**config.mk**
```make
export PLATFORM = asap7
export DESIGN_NAME = iter_muldiv
export DESIGN_NICKNAME = d
export VERILOG_FILES = /design/src/rtl/iter_muldiv.sv
export SDC_FILE = /design/constraint.sdc
export NUM_CORES = 1
export LEC_CHECK = 0
export BUFFER_PORTS_ARGS = -buffer_cell BUFx2_ASAP7_75t_R
export CELL_PAD_IN_SITES_DETAIL_PLACEMENT = 1
export CELL_PAD_IN_SITES_GLOBAL_PLACEMENT = 1
export CORE_ASPECT_RATIO = 0.5
export CORE_MARGIN = 1
export CORE_UTILIZATION = 40
export CORNER = TC
export DETAILED_ROUTE_END_ITERATION = 7
export PLACE_DENSITY_LB_ADDON = 0.12
export RECOVER_POWER = 100
export SYNTH_ARGS = -nofsm -noshare
export SYNTH_HDL_FRONTEND = slang
export SYNTH_SLANG_ARGS = --single-unit
```
**constraint.sdc**
```tcl
# times in ps, capacitances in fF
create_clock -name clk -period 610 [get_ports clk]
set_input_delay 61 -clock clk [delete_from_list [all_inputs] [get_ports clk]]
set_output_delay 61 -clock clk [all_outputs]
set_load 0.5 [all_outputs]
```
**src/rtl/iter_muldiv.sv**
```systemverilog
// Iterative radix-2 multiply/divide unit for the RISC-V M-extension ops.
// One multiplier bit or one quotient bit is resolved per clock. Operands are
// reduced to magnitudes on accept and the sign is re-applied in FIX.
module iter_muldiv #(
    parameter int XLEN = 32
) (
    input  logic            clk,
    input  logic            rst,
    input  logic            start,
    input  logic [2:0]      op,
    input  logic [XLEN-1:0] A,
    input  logic [XLEN-1:0] B,
    output logic            busy,
    output logic            done,
    output logic [XLEN-1:0] result,
    output logic            div_by_zero
);

    localparam int CW = $clog2(XLEN + 1);
    localparam logic [XLEN-1:0] MOST_NEG = {1'b1, {(XLEN-1){1'b0}}};

    typedef enum logic [1:0] {IDLE, CALC, FIX} state_t;

    state_t            state_q;
    logic [2:0]        op_q;
    // Multiply: {partial product high, multiplier shifting out the bottom}.
    // Divide:   {partial remainder, dividend bits shifting into quotient}.
    logic [2*XLEN-1:0] acc_q;
    logic [XLEN-1:0]   opnd_q;      // multiplicand or divisor magnitude
    logic [CW-1:0]     cnt_q;
    logic              neg_q;       // negate product / quotient in FIX
    logic              rneg_q;      // negate remainder in FIX
    logic              dbz_pend_q;
    logic [XLEN-1:0]   result_q;
    logic              done_q;
    logic              dbz_q;

    // Accept-time decode: signedness, magnitudes and the divide special cases
    logic              is_div, a_sgn, b_sgn, a_neg, b_neg, b_zero, ovf, special;
    logic [XLEN-1:0]   mag_a, mag_b, opnd_d;
    logic [2*XLEN-1:0] acc_d;
    logic              neg_d, rneg_d;

    always_comb begin
        is_div  = op[2];
        a_sgn   = is_div ? ~op[0] : (op[1:0] != 2'b11);
        b_sgn   = is_div ? ~op[0] : ~op[1];
        a_neg   = a_sgn & A[XLEN-1];
        b_neg   = b_sgn & B[XLEN-1];
        mag_a   = a_neg ? -A : A;
        mag_b   = b_neg ? -B : B;
        b_zero  = (B == {XLEN{1'b0}});
        ovf     = is_div & ~op[0] & (A == MOST_NEG) & (B == {XLEN{1'b1}});
        special = is_div & (b_zero | ovf);
        acc_d   = {{XLEN{1'b0}}, mag_b};
        opnd_d  = mag_a;
        neg_d   = a_neg ^ b_neg;
        rneg_d  = 1'b0;
        if (is_div) begin
            acc_d  = {{XLEN{1'b0}}, mag_a};
            opnd_d = mag_b;
            rneg_d = a_neg;
            // Special cases preload the raw final {remainder, quotient}
            // and disable sign correction so FIX passes them through.
            if (b_zero) begin
                acc_d  = {A, {XLEN{1'b1}}};
                neg_d  = 1'b0;
                rneg_d = 1'b0;
            end else if (ovf) begin
                acc_d  = {{XLEN{1'b0}}, A};
                neg_d  = 1'b0;
                rneg_d = 1'b0;
            end
        end
    end

    // One iteration: shift-add for multiply, restoring subtract for divide
    logic [XLEN:0]     mul_sum, div_shift, div_diff;
    logic [2*XLEN-1:0] step_d;

    always_comb begin
        mul_sum   = {1'b0, acc_q[2*XLEN-1:XLEN]}
                  + (acc_q[0] ? {1'b0, opnd_q} : {(XLEN+1){1'b0}});
        div_shift = {acc_q[2*XLEN-1:XLEN], acc_q[XLEN-1]};
        div_diff  = div_shift - {1'b0, opnd_q};
        if (op_q[2]) begin
            // Partial remainder < divisor, so bit XLEN of the difference
            // is exactly the borrow.
            if (!div_diff[XLEN])
                step_d = {div_diff[XLEN-1:0], acc_q[XLEN-2:0], 1'b1};
            else
                step_d = {div_shift[XLEN-1:0], acc_q[XLEN-2:0], 1'b0};
        end else begin
            step_d = {mul_sum, acc_q[XLEN-1:1]};
        end
    end

    // Final sign correction and result selection
    logic [2*XLEN-1:0] prod;
    logic [XLEN-1:0]   quo, rem, fix_res;

    always_comb begin
        prod = neg_q  ? -acc_q : acc_q;
        quo  = neg_q  ? -acc_q[XLEN-1:0] : acc_q[XLEN-1:0];
        rem  = rneg_q ? -acc_q[2*XLEN-1:XLEN] : acc_q[2*XLEN-1:XLEN];
        if (op_q[2])
            fix_res = op_q[1] ? rem : quo;
        else
            fix_res = (op_q[1:0] == 2'b00) ? prod[XLEN-1:0] : prod[2*XLEN-1:XLEN];
    end

    // Control FSM with registered result/done/div_by_zero
    always_ff @(posedge clk or posedge rst) begin
        if (rst) begin
            state_q    <= IDLE;
            op_q       <= 3'b000;
            acc_q      <= {(2*XLEN){1'b0}};
            opnd_q     <= {XLEN{1'b0}};
            cnt_q      <= {CW{1'b0}};
            neg_q      <= 1'b0;
            rneg_q     <= 1'b0;
            dbz_pend_q <= 1'b0;
            result_q   <= {XLEN{1'b0}};
            done_q     <= 1'b0;
            dbz_q      <= 1'b0;
        end else begin
            done_q <= 1'b0;
            case (state_q)
                IDLE: begin
                    if (start) begin
                        op_q       <= op;
                        acc_q      <= acc_d;
                        opnd_q     <= opnd_d;
                        neg_q      <= neg_d;
                        rneg_q     <= rneg_d;
                        dbz_pend_q <= is_div & b_zero;
                        dbz_q      <= 1'b0;
                        cnt_q      <= CW'(XLEN);
                        state_q    <= special ? FIX : CALC;
                    end
                end
                CALC: begin
                    acc_q <= step_d;
                    cnt_q <= cnt_q - CW'(1);
                    if (cnt_q == CW'(1))
                        state_q <= FIX;
                end
                FIX: begin
                    result_q <= fix_res;
                    dbz_q    <= dbz_pend_q;
                    done_q   <= 1'b1;
                    state_q  <= IDLE;
                end
                default: state_q <= IDLE;
            endcase
        end
    end

    assign busy        = (state_q != IDLE);
    assign done        = done_q;
    assign result      = result_q;
    assign div_by_zero = dbz_q;

endmodule

```
Word-level counts from Yosys, hierarchy flattened
Index checks and enable logic that the tools add are counted.

storage, ports and cells
  output and inout bits = 35
  register bits after elaboration = 144

operators by class
  add/subtract/negate cells = 8
  bitwise operators = 11
  reduce and logical (&&, ||, !) cells = 10
  eq/ne operators = 8
  multiplexer cells = 34

operators with widths
  operator              count
  $mux 64               6
  $mux 32               10
  $neg 32->32           4
  $pmux 64 s2           1
  $eq 32x32->1 const B  2
  $neg 64->64           1
  $add 32x32->33        1
  $sub 33x32->33        1
  $logic_not 32->1      1
  $pmux 6 s2            1
  $mux 1                10
  $reduce_and 2->1      4
  $and 1x1->1           7
  $eq 6x1->1 const B    1
  $mux 2                3
  $mux 6                1
  $ne 2x2->1 const B    3
  $reduce_bool 2->1     3
  $sub 6x1->6 const B   1
  $logic_not 2->1       2
  $pmux 2 s2            1
  $eq 2x1->1 const B    1
  $eq 2x2->1 const B    1
  $not 1->1             2
  other kinds (3)       3

Logic depth before layout (Yosys ltp)
Gate-level depths: netlist of the first run.

  depth in word-level cells = 9
  mapped depth = 18
  mapped depth without buffers = 13

Worst setup path before layout of the first run
Ideal clock, no wire load.

  path type = reg2reg
  from = reg acc_q[0]
  to = reg acc_q[59]
  setup slack = -71.1 ps
  path buffers = 6
  setup time = 21.8 ps
  cell stages (with the launch flop) = 19
  arrival time = 659.3 ps
  required time = 588.2 ps
  cells stage by stage = DFFASRHQNx1 BUFx2 BUFx2 BUFx2 BUFx2 BUFx2 BUFx2 OR3x1 FAx1 OA211x2 OR4x1 AO31x2 AO32x1 AO21x1 AO221x1 AO221x1 XOR2x2 OA211x2 AO221x1

between the ends
  longest elaborated chain between the ends = 4

ends and longest elaborated chain
  item                    line  source
  start, declared         28    logic [2*XLEN-1:0] acc_q;
  start signal, assigned  117   acc_q <= {(2*XLEN){1'b0}};
  start signal, assigned  143   acc_q <= step_d;
  $mux 32                 83    + (acc_q[0] ? {1'b0, opnd_q} : {(XLEN+1){1'b0}});
  $add 32x32->33          83
  $mux 64                 86    if (op_q[2]) begin
  $pmux 64 s2             128   case (state_q)

No other way between the ends.
A chain may end at the register's enable or synchronous reset.

Worst setup path in the final report of the first run
Same ends and word-level chain as after synthesis.

==> qor.csv, run 1 <==
metric;value;unit
Iteration-0 DRC Markers;562;
residual DRC count;0;
Pint;2.47;mW
H-Tree Depth;4;
switching pwr;2.03;mW
largest net degree at the start of global routing;112;
drt via density;8.95;
Fill cells;4500;
sequential cell area;54.6;um2
CTS root buffer;BUFx8;
Leak Pwr;218;nW
Die Wd;39.0;um
combinational power share;0.761;
RSZ-0062 raised after global routing;false;
#FFs+latches synth;144;
worst IR drop on VDD;4.30;mV
Switching Share;0.451;
CTS tree;built;
top_reg_cell synth;DFFASRHQNx1;
fin cells;2593;
Yosys top cell by area;DFFASRHQNx1;
Initial Utilization;0.404;
Clock Sink Count;144;
# resized after CTS;0;
part of the power in registers;0.159;
Routed WL;9.21;mm
minimum clock period;575;ps
synthesized area per cell;0.122;um2
Remaining Overflow, GRT;0;
Slew Limit Fails;74;
clock-pin slew of the registers on the worst-case setup and hold paths;14;ps
Min-Delay Path Class;in -> reg;
post-synth cell types;43;
share of flip-flops with an asynchronous set or reset;1.00;
Clock power frac;0.080;
worst rel slew slack;-0.291;
sequential area share after synthesis;0.199;
ant diodes;0;
top cell type's share of synthesized area;0.199;
share of cells above drive strength 1;0.419;
Cells after DPL;2559;
routed via count;23200;
All-Layer GR Usage;0.136;
main area contributors after synthesis;DFFASRHQNx1 (20%), XNOR2x2 (13%), AO21x1 (8.4%), AND2x2 (6.3%), BUFx2 (4.8%);
CP startpoint kind;flop;
achievable frequency;1.74;GHz
failing checks;max-slew violations;
worst skew pair latency;86;ps
Worst setup EP type;flop;
global-route wire length before repair;12.9;mm
total of max-cap violations;0;
Final GP Congestion;0.613;
endpoints failing setup;0;
hpwl dp;7.05;mm
Core Area;678;um2
crit share post-route;0.943;
Die Y;20.5;um
area of the multi-input gates;199;um2
Synthesis Warnings;1;
synthesized cell area;274;um2
# rows;68;
io pins;105;
Area Growth Syn to Fin;7.22;%
WP data arrival;636;ps
vias in the first global route;19900;
final antenna-violating net count;0;
Syn Inst Count;2248;
CTS max path bufs;2;
wire per inst;3.55;um
Crit Path Category;reg -> reg;
Final TNS setup;0;ps
Port Buffer Count;104;
Hold Fails Final Rpt;0;
Worst-Margin Slew;413;ps
# nets final;2481;
CP required;671;ps
Worst Path Max Fanout;30;
CTS buffer count;17;
PwrDens;15300;nW/um2
DR pass1 iterations;6;
status;complete, but fails checks;
Die Footprint;799;um2
clock skew;10.4;ps
state kept, by name, indices dropped and copies added, names as in the netlist:
signal	cells
acc_q	64
cnt_q	6
dbz_pend_q	1
div_by_zero	1
done	1
neg_q	1
op_q	3
opnd_q	32
result	32
rneg_q	1
state_q	2
final cells by class:
type | instances | area share
clock buffer | 23 | 0.0204
clock inverter | 9 | 0.00452
timing repair buffer | 182 | 0.0498
tie | 144 | 0.0215
inverter | 141 | 0.0211
sequential | 144 | 0.186
multi-input combinational | 1779 | 0.680
tap | 171 | 0.0170
power by group through the flow:
| stage | Clock [mW] | Sequential, mW | Combinational (mW) |
|---|---|---|---|
| detailed placement | 0 | 0.717 | 3.40 |
| finish | 0.361 | 0.715 | 3.43 |
| global placement | 0 | 0.715 | 3.39 |
| global route | 0.373 | 0.726 | 3.55 |
| floorplan | 0 | 0.598 | 3.00 |
| CTS | 0.363 | 0.711 | 3.41 |
layout by cell type, fill, tap and decap left out, types with 24 or more instances in the layout:
cell,netlist,layout
AO21x1,264,264
XNOR2x2,224,224
AND2x2,196,196
DFFASRHQNx1,144,144
TIEHIx1,1,144
INVx1,140,139
NAND2x1,124,124
BUFx2,181,122
OA21x2,108,108
NOR2x1,93,93
AND3x1,91,91
OA211x2,91,91
XOR2x2,73,73
OR3x1,71,71
OAI21x1,65,65
BUFx3,1,58
AND4x1,44,44
AO221x1,44,44
AOI21x1,43,43
AO32x1,38,38
MAJx2,38,38
OR2x2,30,30
AO22x1,25,25
AOI22x1,24,24
synthesized netlist by cell type, types with 30 or more instances:
| master | number |
|---|---|
| INVx1 | 140 |
| AND4x1 | 44 |
| BUFx2 | 181 |
| OR2x2 | 30 |
| AOI21x1 | 43 |
| MAJx2 | 38 |
| AO221x1 | 44 |
| OA21x2 | 108 |
| XOR2x2 | 73 |
| OR3x1 | 71 |
| AO21x1 | 264 |
| OAI21x1 | 65 |
| AND3x1 | 91 |
| NOR2x1 | 93 |
| NAND2x1 | 124 |
| AND2x2 | 196 |
| XNOR2x2 | 224 |
| AO32x1 | 38 |
| DFFASRHQNx1 | 144 |
| OA211x2 | 91 |
through the flow:
| stage | power (mW) | hold WS, ps | utilization | setup slack, ps | area [um2] |
|---|---|---|---|---|---|
| after floorplan | 3.60 | 55.1 | - | 0.0643 | 280 |
| after global placement | 4.10 | 57.9 | 0.422 | 46.0 | 286 |
| after detailed placement | 4.12 | 58.1 | 0.422 | 39.7 | 286 |
| after CTS | 4.48 | 2.19 | 0.433 | 53.7 | 294 |
| after global routing | 4.65 | 8.17 | 0.433 | 27.7 | 293 |
| final | 4.50 | 12.3 | 0.433 | 34.5 | 293 |
worst paths after layout:
kind | startpoint | to | slack, ps | cells past startpoint
worst max-delay path | acc_q[0] | acc_q[59] | 35 | 12
worst min-delay path | start | div_by_zero | 12 | 3
worst max register to register | acc_q[0] | acc_q[59] | 35 | 12
worst min register to register | result[16] | result[16] | 57 | 1
max in group asynchronous | rst | opnd_q[5] | 146 | 5
min in group asynchronous | rst | result[6] | 65 | 3
cells by family (layout without fill, tap and decap cells):
kind of cell,after synthesis,after routing,synth area share
adders and majority gates,40,40,0.0197
other,1,144,0.000160
DFF,144,144,0.199
buffers and inverters,324,355,0.0716
and+or+nand+nor,685,685,0.226
xor gates and xnor gates,297,297,0.174
AOI/OAI and AO/OA,757,757,0.309
repair_timing:
| action | CTS | global route |
|---|---|---|
| setup buffers | 0 | 0 |
| hold buffers | 1 | 0 |
| hold endpoints to repair | 33 | 0 |
metal layers:
layer	track usage	up-vias	wire, um
M7	0	-	0
M6	0	0	2
M5	0.0182	4	141
M4	0.0487	139	1090
M3	0.254	1508	4100
M2	0.343	13500	3870
M1	-	8116	-
worst max-delay path: stages, from the launching register on:
cell         delay, ps
DFFASRHQNx1         92
BUFx6f              42
NOR2x1              29
XNOR2x2             42
AO32x1              37
AO21x1              24
AO32x1              40
AO21x1              38
AO221x1             46
AO221x1             48
XOR2x2              40
OA211x2             24
AO221x1             21
(Power assumes the default switching activity.)
==> inputs of run 2 (changes only) <==
Clock period 610 ps to 710 ps, I/O delays scaled along.
==> run 2 against run 1 <==
Net effect:
- the run ends with max-capacitance violations, max-slew violations unresolved
- clock-buffer cell count fell by 3
- clock skew shrank 0.25 ps
- sequential share of layout area is 0.12 points higher
- hold slack improved by 7.7 ps
- critical path depth did not move
- sequential cell count unchanged
- critical endpoint is now acc_q[40]
- largest cell class unchanged
- highest routed layer unchanged
==> qor.csv, run 2 (synthesized netlist as in run 1, its figures left out) <==
metric;value;unit;change
RR Startpoint;acc_q[0];;
CP Cell Sequence;BUFx2 > OR5x1 > OR5x1 > OR4x1 > OR4x1 > OR3x1 > OR3x1 > INVx1 > AND3x1 > AO32x1 > OR2x2 > OA22x2;;
hpwl dp;6.84;mm;-2.9%
M3 wire length;3.97;mm;-3.2%
final antenna-violating net count;0;;unchanged
DR pass1 iterations;4;;-2
Largest register FFs;64;;unchanged
ant diodes;0;;unchanged
Leak Pwr;215;nW;-1.2%
H-Tree Depth;4;;unchanged
Reg2Reg Depth;12;;unchanged
vias in the first global route;19500;;-2.1%
R2R Path End;acc_q[59];;
Slew Limit Fails;228;;+210%
total of max-cap violations;1;;+1
largest net degree at the start of global routing;81;;-28%
M4 WL;1.07;mm;-1.9%
Clock Sink Count;144;;unchanged
clock skew;10.2;ps;-0.251 ps
most common cell after layout, fill and taps aside;AO21x1;;
minimum clock period;651;ps;
Remaining Overflow, GRT;0;;unchanged
worst rel slew slack;-1.26;;-0.974
crit share post-route;0.916;;
hold_ws;19.9;ps;+7.65 ps
flop2flop setup slack;74;ps;+39 ps
routed via count;23100;;-0.39%
drt via density;9.00;;+0.50%
failing checks;max-capacitance violations, max-slew violations;;
io pins;105;;unchanged
Final TNS setup;0;ps;unchanged
CTS max path bufs;2;;unchanged
Iteration-0 DRC Markers;563;;+0.18%
All-Layer GR Usage;0.134;;-0.00196
CTS Hold Bufs;0;;-1
largest register by flop count;acc_q;;
CP startpoint kind;input pin;;
worst IR drop on VDD;3.44;mV;-20%
wire per inst;3.54;um;-0.19%
Worst Path Max Fanout;31;;+3.3%
Area Growth Syn to Fin;6.56;%;
WP data arrival;710;ps;+74 ps
Port Buffer Count;104;;unchanged
achievable frequency;1.54;GHz;
Hold Fails Final Rpt;0;;unchanged
termination of the worst setup path;acc_q[40];;
RSZ-0062 raised after global routing;false;;
Final Util;0.430;;-0.00269
Min-Delay Path Class;in -> reg;;
CP required;770;ps;+99 ps
residual DRC count;0;;unchanged
max layer used;M6;;
most frequent cells in the layout;AO21x1 (264), XNOR2x2 (224), AND2x2 (196), DFFASRHQNx1 (144), TIEHIx1 (144);;
PwrDens;13200;nW/um2;-14%
Worst-Margin Slew;725;ps;+312 ps
# nets final;2459;;-0.89%
# rows;68;;unchanged
CTS tree;built;;
Fill cells;4368;;-2.9%
Die Footprint;799;um2;unchanged
Core Area;678;um2;unchanged
status;complete, but fails checks;;
Slowest-stage cell, CP;AND3x1;;
Setup Fix Bufs, Post-CTS;0;;unchanged
Worst setup EP type;flop;;
share of cells above drive strength 1;0.413;;-0.00640
global-route wire length before repair;12.8;mm;-1.1%
max incr delay on CP;146;ps;+54 ps
Die Y;20.5;um;unchanged
Initial Utilization;0.404;;unchanged
Crit Path Category;in -> reg;;
CTS root buffer;BUFx8;;
Routed WL;9.11;mm;-1.1%
endpoints failing setup;0;;unchanged
clock-pin slew of the registers on the worst-case setup and hold paths;14;ps;about the same
# resized after CTS;0;;unchanged
Die Wd;39.0;um;unchanged
Final GP Congestion;0.607;;-0.95%
wl on M2;3.92;mm;+1.2%
worst skew pair latency;87;ps;about the same
CP Launch Point;B[0];;
CTS buffer count;17;;unchanged
## run 2: changes by cell type in the layout (fill, tap and decap cells not counted), sizes merged
| cell | delta |
|---|---|
| INV | +1 |
| BUF | -25 |
| CKINVDC | +1 |
## run 2: power breakdown
part	total, mW	internal (mW)	switching, mW
combinational	2.89	1.52	1.37
sequential	0.645	0.416	0.229
clock	0.316	0.185	0.131
total	3.86	2.12	1.73
## run 2: how the worst min path moves through the flow
stage               start          to  slack [ps]  depth (start not counted)
6_report             A[5]   acc_q[37]          20                          3
5_1_grt              A[5]   acc_q[37]          16                          3
4_1_cts              A[5]   acc_q[37]          13                          3
3_5_place_dp   result[27]  result[27]          58                          1
3_3_place_gp   result[28]  result[28]          58                          1
2_1_floorplan   result[1]   result[1]          55                          1
## run 2: per-layer routing
layer | up-vias | global-route usage
M7 | - | 0
M6 | 0 | 0
M5 | 4 | 0.0188
M4 | 148 | 0.0470
M3 | 1411 | 0.243
M2 | 13500 | 0.346
M1 | 8071 | -
## run 2: worst max-delay path, delay by kind of cell
family                 cells  cell delay (ps)
AND/OR/NAND/NOR            8              493
AO/OA/AOI/OAI              2               87
buffers and inverters      2               38
## run 2: cell type report
| type | count | area, um2 | area share |
|---|---|---|---|
| multi-input combinational | 1779 | 199 | 0.684 |
| sequential | 144 | 54.6 | 0.187 |
| timing repair buffer | 160 | 12.5 | 0.0430 |
| tie | 144 | 6.30 | 0.0216 |
| inverter | 141 | 6.18 | 0.0212 |
| clock buffer | 20 | 5.89 | 0.0202 |
| tap | 171 | 4.99 | 0.0171 |
| clock inverter | 11 | 1.79 | 0.00615 |
## run 2: stage by stage
step / worst slack, ps / cell area [um2] / std cells / power [mW]
after CTS: 131 / 292 / 2570 / 3.83
final: 59.5 / 292 / 2570 / 3.86
after global routing: 57.8 / 292 / 2570 / 3.98
after floorplan: 28.9 / 280 / 2391 / 3.09
after global placement: 82.1 / 284 / 2539 / 3.49
after detailed placement: 73.0 / 284 / 2539 / 3.50
==> inputs of run 3 (changes only) <==
Settings changed: CORE_UTILIZATION 40 to 50, SETUP_SLACK_MARGIN set to 15.0.
Clock period 710 ps to 600 ps, I/O delays scaled along.
==> run 3 against run 2 <==
Net effect:
- the run still ends with max-capacitance violations, max-slew violations unresolved
- die area decreased by 19%
- first-iteration DRC count increased by 20%
- cell count increased by 0.43%
- critical path depth unchanged
- via count increased by 0.83%
- non-clock buffer count increased by 30
- routed wire length decreased by 4.7%
- utilization increased by 12 points
- worst setup slack got worse by 40 ps
- hold slack got worse by 6.8 ps
- clock-buffer cell count increased by 1
- critical path type is now reg -> reg
- largest cell class unchanged
==> qor.csv, run 3 (synthesized netlist as in run 1, its figures left out) <==
metric;value;unit;change
status;complete, but fails checks;;
Final GP Congestion;0.651;;+7.2%
minimum clock period;581;ps;
Final TNS setup;0;ps;unchanged
endpoints failing setup;0;;unchanged
WP data arrival;640;ps;-70 ps
Crit Path Category;reg -> reg;;
Slowest-stage cell, CP;DFFASRHQNx1;;
All-Layer GR Usage;0.158;;+0.0240
Slew Limit Fails;147;;-36%
global-route wire length before repair;12.5;mm;-2.5%
clock-pin slew of the registers on the worst-case setup and hold paths;13;ps;about the same
clock skew;13.0;ps;+2.78 ps
M3 wire length;3.94;mm;-0.60%
crit share post-route;0.968;;
Initial Utilization;0.511;;+0.108
most common cell after layout, fill and taps aside;AO21x1;;
largest net degree at the start of global routing;75;;-7.4%
Leak Pwr;219;nW;+1.6%
Worst Path Max Fanout;50;;+61%
Core Area;535;um2;-21%
Port Buffer Count;104;;unchanged
wire per inst;3.36;um;-5.1%
total of max-cap violations;1;;unchanged
residual DRC count;0;;unchanged
Post-Place Setup Slack;36.1;ps;-36.9 ps
Clock Sink Count;144;;unchanged
Worst-Margin Slew;638;ps;-87.2 ps
DR pass1 iterations;4;;unchanged
drt via density;9.04;;+0.40%
max incr delay on CP;108;ps;-38 ps
switching pwr;2.05;mW;+18%
Final Util;0.548;;+0.118
Setup Fix Bufs, Post-CTS;0;;unchanged
Hold Fails Final Rpt;0;;unchanged
Switching Share;0.449;;-0.000951
Die Y;18.5;um;-9.5%
Largest register FFs;64;;unchanged
Iteration-0 DRC Markers;673;;+20%
CTS Hold Bufs;0;;unchanged
Clock power frac;0.078;;-0.004
Area Growth Syn to Fin;7.13;%;
Cells after DPL;2549;;+0.39%
hpwl dp;6.75;mm;-1.3%
wl on M2;3.18;mm;-19%
ant diodes;0;;unchanged
part of the power in registers;0.158;;-0.009
worst path bufs/invs;1;;-1
H-Tree Depth;4;;unchanged
Min-Delay Path Class;in -> reg;;
share of cells above drive strength 1;0.421;;+0.00832
CP startpoint kind;flop;;
Pint;2.51;mW;+19%
vias in the first global route;20100;;+3.3%
Routed WL;8.68;mm;-4.7%
CP required;659;ps;-110 ps
worst rel slew slack;-0.992;;+0.273
worst skew pair latency;87;ps;about the same
CTS max path bufs;2;;unchanged
final antenna-violating net count;0;;unchanged
Remaining Overflow, GRT;0;;unchanged
most frequent cells in the layout;AO21x1 (264), XNOR2x2 (224), AND2x2 (196), DFFASRHQNx1 (144), TIEHIx1 (144);;
largest register by flop count;acc_q;;
Die Footprint;651;um2;-19%
worst IR drop on VDD;5.82;mV;+69%
fin cells;2581;;+0.43%
CTS tree;built;;
# resized after CTS;0;;unchanged
Fill cells;3994;;-8.6%
M4 WL;1.36;mm;+27%
worst setup margin;19.3;ps;-40.2 ps
combinational power share;0.764;;+0.013
CP Cell Sequence;BUFx10 > NOR2x1 > XNOR2x2 > AO32x1 > AO21x1 > AO32x1 > AO21x1 > AO221x1 > AO221x1 > XOR2x2 > OA211x2 > AO221x1;;
routed via count;23300;;+0.83%
# nets final;2489;;+1.2%
# rows;60;;-12%
achievable frequency;1.72;GHz;
PwrDens;15600;nW/um2;+18%
Die Wd;35.1;um;-10%
CTS buffer count;17;;unchanged
failing checks;max-capacitance violations, max-slew violations;;
area of the multi-input gates;199;um2;about the same
Worst setup EP type;flop;;
CTS root buffer;BUFx8;;
most used cell, CP;AO221x1;;
sequential cell area;54.6;um2;unchanged
delay-heaviest family, CP;compound AO/OA/AOI/OAI gates;;
io pins;105;;unchanged
RSZ-0062 raised after global routing;false;;
run 3: worst min-delay path, delay by kind of cell:
kind                   cells  cell delay, ps
AO/OA/AOI/OAI              2              29
buffers and inverters      1              19
run 3: worst paths after layout:
check,cells after the start,startpoint,slack [ps],end
min reg2reg,1,result[1],57,result[1]
min in group asynchronous,2,rst,141,result[3]
max reg2reg,12,acc_q[0],19,acc_q[59]
max in group asynchronous,3,rst,86,opnd_q[7]
max,12,acc_q[0],19,acc_q[59]
min,3,start,13,div_by_zero
run 3: routing by layer:
metal,part of all wire,GRT usage,vias to the layer above
M4,0.16,0.0622,208
M5,0.023,0.0269,2
M7,0,0,-
M6,0.00012,0,0
M2,0.37,0.387,13200
M1,-,-,8132
M3,0.45,0.299,1774
run 3: metrics by stage:
step	hold WS, ps	power (mW)	instance area [um2]
after floorplan	55.1	3.67	280
after global placement	57.3	4.15	287
after detailed placement	57.8	4.18	287
after CTS	7.29	4.54	294
after global routing	12.5	4.70	293
final	13.1	4.56	293
run 3: cell type report:
type,instances,share of cell area
clock buffer,21,0.0194
clock inverter,11,0.00413
inverter,141,0.0211
multi-input combinational,1779,0.680
sequential,144,0.186
tap,151,0.0150
tie,144,0.0215
timing repair buffer,190,0.0523
run 3: power by group through the flow:
stage,logic [mW],registers [mW],clock network (mW)
after CTS,3.47,0.713,0.358
after floorplan,3.06,0.608,0
after global routing,3.61,0.729,0.367
after global placement,3.43,0.717,0
final,3.49,0.718,0.356
after detailed placement,3.46,0.720,0
